**src/rtl/countdown_timer_mmss_if.sv**
```systemverilog
// Control and display signal bundle for the MM:SS countdown timer.
interface countdown_timer_mmss_if;
    logic       Tick;
    logic       LD;
    logic [2:0] IN_MIN_T;
    logic [3:0] IN_MIN_U;
    logic [2:0] IN_SEC_T;
    logic [3:0] IN_SEC_U;
    logic       Start;
    logic       Pause;
    logic       Ack;
    logic [2:0] MIN_T;
    logic [3:0] MIN_U;
    logic [2:0] SEC_T;
    logic [3:0] SEC_U;
    logic       RUNNING;
    logic       DONE;
    logic       ALARM;

    modport master (
        output Tick, LD, IN_MIN_T, IN_MIN_U, IN_SEC_T, IN_SEC_U,
        output Start, Pause, Ack,
        input  MIN_T, MIN_U, SEC_T, SEC_U, RUNNING, DONE, ALARM
    );

    modport slave (
        input  Tick, LD, IN_MIN_T, IN_MIN_U, IN_SEC_T, IN_SEC_U,
        input  Start, Pause, Ack,
        output MIN_T, MIN_U, SEC_T, SEC_U, RUNNING, DONE, ALARM
    );
endinterface

```
**src/rtl/countdown_timer_mmss.sv**
```systemverilog
// Four-digit BCD MM:SS down-counter with load, start/pause and a
// self-clearing alarm that rings for a bounded number of ticks.
module countdown_timer_mmss #(
    parameter int ALARM_HOLD_SEC = 60
) (
    input  logic                   Clk,
    input  logic                   Clr,
    countdown_timer_mmss_if.slave  bus
);
    localparam logic [1:0] IDLE    = 2'd0;
    localparam logic [1:0] RUN     = 2'd1;
    localparam logic [1:0] PAUSED  = 2'd2;
    localparam logic [1:0] RINGING = 2'd3;
    localparam logic [7:0] HOLD    = 8'(ALARM_HOLD_SEC);

    logic [1:0] r_state;
    logic [2:0] r_min_t;
    logic [3:0] r_min_u;
    logic [2:0] r_sec_t;
    logic [3:0] r_sec_u;
    logic [7:0] r_ring;
    logic       r_running;
    logic       r_done;
    logic       r_alarm;

    logic       w_zero;
    logic       w_one;
    logic       w_ld_ok;
    logic [2:0] w_nmt;
    logic [3:0] w_nmu;
    logic [2:0] w_nst;
    logic [3:0] w_nsu;

    assign w_zero = (r_min_t == 3'd0) && (r_min_u == 4'd0) &&
                    (r_sec_t == 3'd0) && (r_sec_u == 4'd0);
    assign w_one  = (r_min_t == 3'd0) && (r_min_u == 4'd0) &&
                    (r_sec_t == 3'd0) && (r_sec_u == 4'd1);
    assign w_ld_ok = (bus.IN_MIN_T <= 3'd5) && (bus.IN_MIN_U <= 4'd9) &&
                     (bus.IN_SEC_T <= 3'd5) && (bus.IN_SEC_U <= 4'd9);

    // One BCD borrow chain; only used while the count is non-zero.
    always_comb begin
        w_nsu = r_sec_u - 4'd1;
        w_nst = r_sec_t;
        w_nmu = r_min_u;
        w_nmt = r_min_t;
        if (r_sec_u == 4'd0) begin
            w_nsu = 4'd9;
            w_nst = r_sec_t - 3'd1;
            if (r_sec_t == 3'd0) begin
                w_nst = 3'd5;
                w_nmu = r_min_u - 4'd1;
                if (r_min_u == 4'd0) begin
                    w_nmu = 4'd9;
                    w_nmt = r_min_t - 3'd1;
                end
            end
        end
    end

    always_ff @(posedge Clk) begin
        if (Clr) begin
            r_state   <= IDLE;
            r_min_t   <= 3'd0;
            r_min_u   <= 4'd0;
            r_sec_t   <= 3'd0;
            r_sec_u   <= 4'd0;
            r_ring    <= 8'd0;
            r_running <= 1'b0;
            r_done    <= 1'b0;
            r_alarm   <= 1'b0;
        end else begin
            r_done <= 1'b0;
            case (r_state)
                IDLE, PAUSED: begin
                    if (bus.LD && w_ld_ok) begin
                        r_min_t <= bus.IN_MIN_T;
                        r_min_u <= bus.IN_MIN_U;
                        r_sec_t <= bus.IN_SEC_T;
                        r_sec_u <= bus.IN_SEC_U;
                    end
                    // Start sees the pre-load count; Pause blocks resume.
                    if (bus.Start && !w_zero &&
                        !(r_state == PAUSED && bus.Pause)) begin
                        r_state   <= RUN;
                        r_running <= 1'b1;
                    end
                end
                RUN: begin
                    if (bus.Pause) begin
                        r_state   <= PAUSED;
                        r_running <= 1'b0;
                    end else if (bus.Tick) begin
                        if (w_one) begin
                            r_sec_u   <= 4'd0;
                            r_state   <= RINGING;
                            r_running <= 1'b0;
                            r_done    <= 1'b1;
                            r_alarm   <= 1'b1;
                            r_ring    <= 8'd0;
                        end else begin
                            r_min_t <= w_nmt;
                            r_min_u <= w_nmu;
                            r_sec_t <= w_nst;
                            r_sec_u <= w_nsu;
                        end
                    end
                end
                default: begin
                    if (bus.Ack || (bus.Tick && (r_ring + 8'd1 == HOLD))) begin
                        r_state <= IDLE;
                        r_alarm <= 1'b0;
                        r_ring  <= 8'd0;
                    end else if (bus.Tick) begin
                        r_ring <= r_ring + 8'd1;
                    end
                end
            endcase
        end
    end

    assign bus.MIN_T   = r_min_t;
    assign bus.MIN_U   = r_min_u;
    assign bus.SEC_T   = r_sec_t;
    assign bus.SEC_U   = r_sec_u;
    assign bus.RUNNING = r_running;
    assign bus.DONE    = r_done;
    assign bus.ALARM   = r_alarm;
endmodule
```
**src/flat_wrapper.sv**
```systemverilog
// flat-port wrapper written by rule: the top's interface ports become plain ports
module countdown_timer_mmss_flat 
#(
    parameter int ALARM_HOLD_SEC = 60
)
  (Clk, Clr, bus_Tick, bus_LD, bus_IN_MIN_T, bus_IN_MIN_U, bus_IN_SEC_T, bus_IN_SEC_U, bus_Start, bus_Pause, bus_Ack, bus_MIN_T, bus_MIN_U, bus_SEC_T, bus_SEC_U, bus_RUNNING, bus_DONE, bus_ALARM);
  countdown_timer_mmss_if bus_i ();
  input  logic Clk;
  input  logic Clr;
  input wire logic [$bits(bus_i.Tick)-1:0] bus_Tick;
  input wire logic [$bits(bus_i.LD)-1:0] bus_LD;
  input wire logic [$bits(bus_i.IN_MIN_T)-1:0] bus_IN_MIN_T;
  input wire logic [$bits(bus_i.IN_MIN_U)-1:0] bus_IN_MIN_U;
  input wire logic [$bits(bus_i.IN_SEC_T)-1:0] bus_IN_SEC_T;
  input wire logic [$bits(bus_i.IN_SEC_U)-1:0] bus_IN_SEC_U;
  input wire logic [$bits(bus_i.Start)-1:0] bus_Start;
  input wire logic [$bits(bus_i.Pause)-1:0] bus_Pause;
  input wire logic [$bits(bus_i.Ack)-1:0] bus_Ack;
  output wire logic [$bits(bus_i.MIN_T)-1:0] bus_MIN_T;
  output wire logic [$bits(bus_i.MIN_U)-1:0] bus_MIN_U;
  output wire logic [$bits(bus_i.SEC_T)-1:0] bus_SEC_T;
  output wire logic [$bits(bus_i.SEC_U)-1:0] bus_SEC_U;
  output wire logic [$bits(bus_i.RUNNING)-1:0] bus_RUNNING;
  output wire logic [$bits(bus_i.DONE)-1:0] bus_DONE;
  output wire logic [$bits(bus_i.ALARM)-1:0] bus_ALARM;
  assign bus_i.Tick = bus_Tick;
  assign bus_i.LD = bus_LD;
  assign bus_i.IN_MIN_T = bus_IN_MIN_T;
  assign bus_i.IN_MIN_U = bus_IN_MIN_U;
  assign bus_i.IN_SEC_T = bus_IN_SEC_T;
  assign bus_i.IN_SEC_U = bus_IN_SEC_U;
  assign bus_i.Start = bus_Start;
  assign bus_i.Pause = bus_Pause;
  assign bus_i.Ack = bus_Ack;
  assign bus_MIN_T = bus_i.MIN_T;
  assign bus_MIN_U = bus_i.MIN_U;
  assign bus_SEC_T = bus_i.SEC_T;
  assign bus_SEC_U = bus_i.SEC_U;
  assign bus_RUNNING = bus_i.RUNNING;
  assign bus_DONE = bus_i.DONE;
  assign bus_ALARM = bus_i.ALARM;
  countdown_timer_mmss #(.ALARM_HOLD_SEC(ALARM_HOLD_SEC)) u_core (.Clk(Clk), .Clr(Clr), .bus(bus_i));
endmodule
```
**config.mk**
```make
export PLATFORM = ihp-sg13g2
export DESIGN_NAME = countdown_timer_mmss_flat
export DESIGN_NICKNAME = d
export VERILOG_FILES = /design/src/rtl/countdown_timer_mmss_if.sv /design/src/rtl/countdown_timer_mmss.sv /design/src/flat_wrapper.sv
export SDC_FILE = /design/constraint.sdc
export NUM_CORES = 1
export LEC_CHECK = 0
export BUFFER_PORTS_ARGS = -buffer_cell sg13g2_buf_2
export CAP_MARGIN = 20
export CORE_MARGIN = 22
export CORE_UTILIZATION = 55
export CTS_CLUSTER_DIAMETER = 100
export DETAILED_ROUTE_END_ITERATION = 6
export PLACE_DENSITY = 0.8
export SLEW_MARGIN = 20
export SYNTH_ARGS = -nofsm -noshare
export SYNTH_HDL_FRONTEND = slang
export SYNTH_SLANG_ARGS = --single-unit
```
**constraint.sdc**
```tcl
create_clock -name Clk -period 1.9 [get_ports Clk]
set_input_delay 0.095 -clock Clk [delete_from_list [all_inputs] [get_ports Clk]]
set_output_delay 0.095 -clock Clk [all_outputs]
set_load 0.01 [all_outputs]
```
== After elaboration in Yosys (flattened, before gate mapping) ==
Index checks and enable logic that the tools add are counted.
Storage, ports and cells
  bits in registers: 27
  output and inout port bits: 17
  word-level logic and storage cells: 122
Cells by class
  $add $sub $neg: 5
  order comparisons: 4
  equal/unequal tests: 15
  mux-type cells: 52
  bitwise gates (word level): 3
  reduce and logical (&&, ||, !) cells: 34
Operators with widths (count)
  two-way mux 4 bit: 12
  two-way mux 8 bit: 5
  two-way mux 3 bit: 13
  one-hot mux 4 bit (2 select lines): 2
  one-hot mux 8 bit (2 select lines): 1
  logical AND 1 bit: 12
  inequality test 2 x 1 -> 1 bit (second input constant): 6
  one-hot mux 3 bit (2 select lines): 2
  AND reduction 4 bit: 3
  two-way mux 2 bit: 5
  AND reduction 5 bit: 2
  two-way mux 1 bit: 9
  adder 8 x 1 -> 8 bit (second input constant): 1
  == test 8 x 6 -> 1 bit (second input constant): 1
  less-or-equal comparator 4 bit (second input constant): 2
  logical NOT 4 bit: 2
  AND reduction 8 bit: 1
  subtractor 4 x 1 -> 4 bit (second input constant): 2
  AND reduction 7 bit: 1
  less-or-equal comparator 3 bit (second input constant): 2
  logical NOT 3 bit: 2
  inequality test 2 bit (second input constant): 3
  AND reduction 6 bit: 1
  nonzero test 2 bit: 3
  15 further kinds: 20

== Logic depth before layout (Yosys ltp) ==
Gate-level depths: netlist (run 1).
  depth in word-level cells: 9
  depth in mapped cells: 8
  mapped depth without buffers: 5

== Worst setup path before layout (run 1) ==
OpenSTA, ideal clock, no wires.
  path kind: flip-flop to flip-flop
  from: register u_core.r_min_u[0] (netlist: u_core.bus.MIN_U[0])
  to: register u_core.r_state[1]
  data arrival time: 1038 ps
  setup slack: 736 ps
  stages on the path, launching flop included: 7
  buffers on the path: 1
  clock period less this slack: 1164 ps
  path through: dfrbpq_1 or4_1 buf_4 or4_1 o21ai_1 a22oi_1 a21oi_1
Between the ends
  longest elaborated chain between the ends: 9
  elaborated cells on any way between the ends: 11
Ends and longest elaborated chain
  start: declaration: line countdown_timer_mmss.sv:18  | logic [3:0] r_min_u;
  start signal: assignment: line countdown_timer_mmss.sv:78  | r_min_u <= bus.IN_MIN_U;
  start signal: assignment: line countdown_timer_mmss.sv:103  | r_min_u <= w_nmu;
  logical NOT 4 bit (*): line countdown_timer_mmss.sv:34, countdown_timer_mmss.sv:36
  logical AND 1 bit (*) (2 in a row): line countdown_timer_mmss.sv:34, countdown_timer_mmss.sv:36
  logical AND 1 bit: line countdown_timer_mmss.sv:35  | (r_sec_t == 3'd0) && (r_sec_u == 4'd0);
  logical NOT 1 bit: line countdown_timer_mmss.sv:83  | if (bus.Start && !w_zero &&
  logical AND 1 bit (2 in a row): line countdown_timer_mmss.sv:83
  inequality test 2 x 1 -> 1 bit (no source line)
  AND reduction 4 bit (no source line) (*)
  end signal: assignment: line countdown_timer_mmss.sv:85  | r_state <= RUN;
  end signal: assignment: line countdown_timer_mmss.sv:91  | r_state <= PAUSED;
  end signal: assignment: line countdown_timer_mmss.sv:96  | r_state <= RINGING;
  end: declaration: line countdown_timer_mmss.sv:16  | logic [1:0] r_state;
Mark *: on every way between the ends. The rest lies on a longest branch, timed or not.
A chain may end at the register's enable or synchronous reset.

== Worst setup path after layout (run 1) ==
  from: register u_core.r_min_u[0] (netlist: u_core.bus.MIN_U[0])
  to: register u_core.r_ring[7]
Between the ends
  longest elaborated chain between the ends: 6
Ends and longest elaborated chain
  logical NOT 4 bit: line countdown_timer_mmss.sv:36  | assign w_one = (r_min_t == 3'd0) && (r_min_u == 4'd0) &&
  logical AND 1 bit (2 in a row): line countdown_timer_mmss.sv:36
  logical AND 1 bit: line countdown_timer_mmss.sv:37  | (r_sec_t == 3'd0) && (r_sec_u == 4'd1);
  inequality test 2 x 1 -> 1 bit (no source line)
  AND reduction 5 bit (no source line)
  end signal: assignment: line countdown_timer_mmss.sv:115  | r_ring <= r_ring + 8'd1;
  end: declaration: line countdown_timer_mmss.sv:21  | logic [7:0] r_ring;
Every way passes these cells.

==> results of run 1 <==
final cells by class:
| cell class | instances | area share, % |
|---|---|---|
| multi-input combinational | 175 | 45.0 |
| sequential | 27 | 35.5 |
| timing repair buffer | 46 | 10.8 |
| tie | 27 | 5.27 |
| clock buffer | 5 | 1.95 |
| inverter | 9 | 1.32 |
| clock inverter | 1 | 0.146 |
per-layer routing:
layer   vias up  share of wire, %
Metal1      918                 -
Metal2      789                52
Metal3       39                45
Metal4        0               2.3
Metal5        -                 0
through the flow:
stage,std cells,util (%)
6_report,290,68.3
5_1_grt,290,68.3
4_1_cts,290,68.3
3_5_place_dp,284,66.9
3_3_place_gp,284,66.9
2_1_floorplan,252,-
flip-flops by register name (all words and copies together), names as in the netlist:
name and cells:
u_core.r_ring 8, u_core.bus.MIN_U 4, u_core.bus.DONE 1, u_core.bus.RUNNING 1, u_core.bus.ALARM 1, u_core.bus.SEC_U 4, u_core.bus.SEC_T 3, u_core.r_state 2
u_core.bus.MIN_T 3
layout by cell type, fill, tap and decap left out, types with 3 or more instances in the layout:
cell type,instances
dfrbpq_1,27
buf_4,5
or3_1,3
buf_1,9
and2_1,7
nor2_1,17
a22oi_1,6
a221oi_1,3
or4_1,3
nand2b_1,10
a21oi_1,28
nor3_1,11
nand2_1,18
nand3_1,3
nor4_1,3
tiehi,27
buf_2,37
a21o_1,7
inv_1,10
or2_1,6
o21ai_1,34
nor2b_1,5
worst max-delay path by stage:
stage                                   end  depth (start not counted)
after floorplan           u_core.r_state[1]                          6
after CTS                  u_core.r_ring[7]                          5
after global routing       u_core.r_ring[5]                          5
after global placement     u_core.r_ring[5]                          5
final                      u_core.r_ring[7]                          5
after detailed placement   u_core.r_ring[7]                          5
critical path, delay by kind of cell (launching register included):
| kind | cells | cell delay [ns] |
|---|---|---|
| AO/OA/AOI/OAI | 3 | 0.72 |
| AND/OR/NAND/NOR | 2 | 0.28 |
| flip-flops | 1 | 0.25 |
kinds of logic after synthesis:
| group | count (synthesis) | synth area share (%) |
|---|---|---|
| other | 1 | 0.228 |
| DFF | 27 | 41.5 |
| buffers and inverters | 23 | 5.80 |
| and+or+nand+nor | 96 | 28.2 |
| xor gates and xnor gates | 1 | 0.455 |
| AOI/OAI and AO/OA | 78 | 23.8 |
cell usage after synthesis (all sizes together):
cell type / number
inv: 9
dfrbpq: 27
buf: 14
nand2b: 10
a21o: 7
a22oi: 6
xnor2: 1
and2: 7
or4: 3
nand3b: 2
or3: 3
nor4: 5
nand2: 18
a21oi: 28
nor3: 13
and3: 2
or2: 6
nand3: 3
tiehi: 1
a221oi: 3
nor2: 17
o21ai: 34
nor2b: 6
nand4: 1
power groups by stage:
| stage | clock (mW) | combinational, mW | sequential, mW |
|---|---|---|---|
| 6_report | 0.216 | 0.410 | 0.863 |
| 5_1_grt | 0.240 | 0.454 | 0.865 |
| 4_1_cts | 0.222 | 0.406 | 0.862 |
| 3_5_place_dp | 0 | 0.402 | 0.873 |
| 3_3_place_gp | 0 | 0.401 | 0.872 |
| 2_1_floorplan | 0 | 0.308 | 0.874 |
==> results_dict.tcl, run 1 <==
set metrics [dict create \
    drive_above_1_share_pct 16.2 \
    drv_cap 0 \
    critPathMaxStageDelay_ns 0.45 \
    hold_start "Clr" \
    power_density_nw_per_um2 400 \
    synthTopCellsByArea "dfrbpq_1 41%, o21ai_1 9.7%, a21oi_1 8.0%" \
    cts_buffer_depth 2 \
    fp.coreArea_um2 5450 \
    critical_path_required_ns 1.98 \
    synth_top_area_share_pct 41.5 \
    p_int_mw 1.09 \
    fp.dieH_um 120 \
    port_buffers 37 \
    grt.busiest_layer "Metal2" \
    multi_input_area_um2 1670 \
    critPathCaptureType "flip-flop" \
    seqPwrFrac_pct 58.0 \
    grt_first_pass_wirelength_mm 9.98 \
    postCtsSetupRepairBufs 0 \
    seq_area_frac_synth_pct 41.5 \
    via_per_inst 6.02 \
    min_to "u_core.bus.MIN_U[1]" \
    cts.sinks 27 \
    dr_wl_metal3_mm 2.93 \
    drv_slew 0 \
    cts_buffers 5 \
    holdWs_ns 0.104 \
    worstSetupStartpoint "u_core.bus.MIN_U[0]" \
    gr-usage-metal2_pct 15.6 \
    worstMarginPinSlew_ns 0.522 \
    grt_pass1_vias 1714 \
    power.switching_mw 0.398 \
    grt_start_max_net_pins 9 \
    ant_nets 0 \
    swShare_pct 26.8 \
    h-tree-depth 2 \
    drtPass1Iterations 4 \
    reg2reg_depth 5 \
    fin_ws_ns 0.524 \
    via_count 1746 \
    cp_max_fo 8 \
    synth-seq-cells 27 \
    syn_inst 226 \
    grt.metal3_usage_pct 9.55 \
    crit_type "reg -> reg" \
    hold_class "in -> reg" \
    die_w_um 120 \
    fin_crit_sh_pct 72.4 \
    syn_to_final_growth_pct 16.7 \
    rsz0062_at_grt "no" \
    synth_area_per_cell_um2 14.1 \
    regToRegEndpoint "u_core.r_ring[7]" \
    yosysWarnings 1 \
    cp.arrival_ns 1.45 \
    grt_use_metal4_pct 0.100 \
    dp_worst_setup_slack_ns 0.558 \
    start_kind "flip-flop" \
    ctsHoldBuffers 0 \
    fanout_violations 0 \
    cp_slowest_cell "a221oi_1" \
    post_cts_resized 0 \
    num_tap_cells 0 \
    gp_congestion 0.497 \
    tns_ns 0 \
    rows 19 \
    grt-ovfl-total 0 \
    crit_chain "or4_1 -> nor3_2 -> a221oi_1 -> a21o_1 -> a21o_1" \
    status "finished, final reports clean" \
    finalSetupViolCount 0 \
    die-area_um2 14400 \
    total_power_mw 1.49 \
    rr_startpoint "u_core.bus.MIN_U[0]" \
    boundaryPins 38 \
    whs_path_depth 2 \
    r2r_setup_slack_ns 0.52 \
    drtIter0Drc 116 \
    nFillCells 303 \
    syn-cell-area_um2 3190 \
    fin_area_um2 3720 \
    cpMostUsedCell "a21o_1" \
    cts_tree "done" \
    start_util_pct 58.6 \
    clkSlewWorstSetupHoldPaths_ns 0.05 \
    placed_area_um2 3640 \
    wire_per_inst_um 22.2 \
    route.metal4.wl_um 150 \
    combPwrFrac_pct 27.5 \
    clock_skew_ns 0.00434 \
    wl_metal2_mm 3.37 \
    clkPwrFrac_pct 14.5 \
    routed_wirelength_mm 6.44 \
    p_leak_nw 120 \
    max_freq_mhz 727 \
    yosysUniqueCellTypes 30 \
    track_usage_pct 6.12 \
    finalHoldViolCount 0 \
    fin_nets 312 \
    drc 0 \
    dp.final_hpwl_mm 5.03 \
    regArea_um2 1320 \
    antennaDiodeCount 0 \
    fin_crit_ns 1.38 \
    vdd_drop_max_mv 2.25 \
    yosysTopAreaCell "dfrbpq_1" \
    timing.slew.headroom_pct 79.2 \
    ctsRootBufferMaster "buf_4" \
    clock_latency_ns 0.19 \
    antenna_found_initial 0 \
]
No activity file was read; power rests on OpenSTA's default activity.
==> inputs of run 2 (changes only) <==
==> constraint.sdc (replaced) <==
create_clock -name Clk -period 1.3 [get_ports Clk]
set_input_delay 0.065 -clock Clk [delete_from_list [all_inputs] [get_ports Clk]]
set_output_delay 0.065 -clock Clk [all_outputs]
set_load 0.01 [all_outputs]
==> run 2 against run 1 <==
Register-to-register slack got worse by 0.48 ns. Count of clock-buffer cells in the layout did not move. Maximum frequency rose by 9.5%. Utilization rose by 2.8 points. Clock power rose by 47%. Non-clock buffer count rose by 18. Combinational power rose by 63%. Cell count rose by 6.2%. Global-route usage rose by 0.32 points. Die area did not move. Sequential power rose by 46%. Critical endpoint is now u_core.r_state[1]. Largest power group unchanged. Highest routed layer unchanged.
==> results_dict.tcl, run 2 (same netlist as run 1, synthesis figures left out) <==
set metrics [dict create \
    holdWs_ns 0.0417 \
    reg2reg_depth 5 \
    clkSlewWorstSetupHoldPaths_ns 0.05 \
    clock_latency_ns 0.20 \
    final_common_cell "buf_2" \
    ant_nets 0 \
    combPwrFrac_pct 29.8 \
    cp_slowest_cell "or4_1" \
    port_buffers 37 \
    clock_skew_ns 0.00732 \
    cts_buffers 5 \
    power.switching_mw 0.609 \
    cts_buffer_depth 2 \
    r2r_setup_slack_ns 0.04 \
    start_kind "flip-flop" \
    die_w_um 120 \
    cts_tree "done" \
    cp_top_family "simple AND/OR/NAND/NOR gates" \
    cp_num_buf_inv 0 \
    grt_start_max_net_pins 9 \
    nFillCells 289 \
    routed_wirelength_mm 6.78 \
    grt-ovfl-total 0 \
    hold_class "in -> reg" \
    largest_reg_flops 8 \
    fin_area_um2 3870 \
    largest_register "u_core.r_ring" \
    syn_to_final_growth_pct 21.4 \
    boundaryPins 38 \
    drv_slew 0 \
    p_leak_nw 112 \
    ctsHoldBuffers 0 \
    cp_max_fo 5 \
    regToRegEndpoint "u_core.r_state[1]" \
    critical_path_required_ns 1.37 \
    power_density_nw_per_um2 579 \
    seqPwrFrac_pct 56.1 \
    layout_common_cells "42 x buf_2, 34 x o21ai_1, 28 x a21oi_1" \
    rr_startpoint "u_core.bus.MIN_U[3]" \
    rows 19 \
    whs_path_depth 2 \
    drv_cap 0 \
    fin_nets 330 \
    num_tap_cells 0 \
    placed_area_um2 3770 \
    worstSetupStartpoint "u_core.bus.MIN_U[3]" \
    fp.dieH_um 120 \
    fin_crit_sh_pct 96.7 \
    max_freq_mhz 795 \
    cpMostUsedCell "or4_1" \
    antennaDiodeCount 0 \
    swShare_pct 27.2 \
    via_per_inst 5.83 \
    cp.arrival_ns 1.33 \
    crit_chain "or4_1 -> or4_1 -> o21ai_1 -> a22oi_1 -> a21oi_1" \
    vdd_drop_max_mv 5.60 \
    finalSetupViolCount 0 \
    fp.coreArea_um2 5450 \
    grt_pass1_vias 1747 \
    drtIter0Drc 141 \
    track_usage_pct 6.45 \
    via_count 1796 \
    drtPass1Iterations 4 \
    h-tree-depth 2 \
    drc 0 \
    antenna_found_initial 0 \
    critPathMaxStageDelay_ns 0.28 \
    grt_first_pass_wirelength_mm 10.4 \
    start_util_pct 58.6 \
    crit_type "reg -> reg" \
    gp_congestion 0.500 \
    drive_above_1_share_pct 17.2 \
    fin_crit_ns 1.26 \
    crit_end "u_core.r_state[1]" \
    tns_ns 0 \
    critPathCaptureType "flip-flop" \
    finalHoldViolCount 0 \
    cts.sinks 27 \
    wire_per_inst_um 22.0 \
    clkPwrFrac_pct 14.1 \
    worstMarginPinSlew_ns 0.216 \
    fanout_violations 0 \
    crit_cells 5 \
    die-area_um2 14400 \
    final_util_pct 71.1 \
    rsz0062_at_grt "yes" \
    ctsRootBufferMaster "buf_4" \
    status "finished, final reports clean" \
    p_int_mw 1.63 \
    dp.final_hpwl_mm 5.41 \
    timing.slew.headroom_pct 91.4 \
]
[run 2: what timing repair did]
item / CTS / global route
setup buffers: 0 / 2
gates resized for setup: 0 / 1
endpoints found under the setup margin: 0 / 4
[run 2: cell type report]
class	instances	area (um2)	share of cell area [%]
timing repair buffer	64	541	14.0
clock inverter	1	5.44	0.141
clock buffer	5	72.6	1.87
multi-input combinational	175	1690	43.5
inverter	9	49.0	1.27
sequential	27	1320	34.2
tie	27	196	5.06
[run 2: per-layer routing]
layer	GRT usage [%]	wire length [um]	share of wire, %
Metal3	9.67	2950	44
Metal2	16.8	3500	52
Metal4	0.301	330	4.9
Metal5	0	0	0
[run 2: worst min-delay path by stage]
stage	start	end	slack, ns
after floorplan	bus_Pause	u_core.bus.DONE	0.20
after global placement	Clr	u_core.r_state[1]	0.25
after detailed placement	Clr	u_core.r_state[1]	0.25
after CTS	Clr	u_core.r_state[1]	0.04
after global routing	Clr	u_core.r_state[1]	0.04
final	Clr	u_core.r_state[1]	0.04
[run 2: power groups by stage]
stage	Clock (mW)	Combinational, mW	Sequential [mW]
final	0.317	0.668	1.26
after CTS	0.325	0.653	1.26
after global routing	0.353	0.740	1.26
after floorplan	0	0.449	1.28
after global placement	0	0.641	1.27
after detailed placement	0	0.650	1.27
[run 2: worst reg2reg max path, stage delays in order, from the launching register on]
cell and delay, ns:
dfrbpq_1 0.20, or4_1 0.28, or4_1 0.25, o21ai_1 0.18
a22oi_1 0.12, a21oi_1 0.09
[run 2: through the flow]
stage,std cells,power [mW],worst slack (ns)
after floorplan,252,1.73,0.136
after global placement,300,1.91,0.0768
after detailed placement,300,1.92,0.0441
after CTS,306,2.23,0.0143
after global routing,308,2.36,-0.00357
final,308,2.24,0.0427
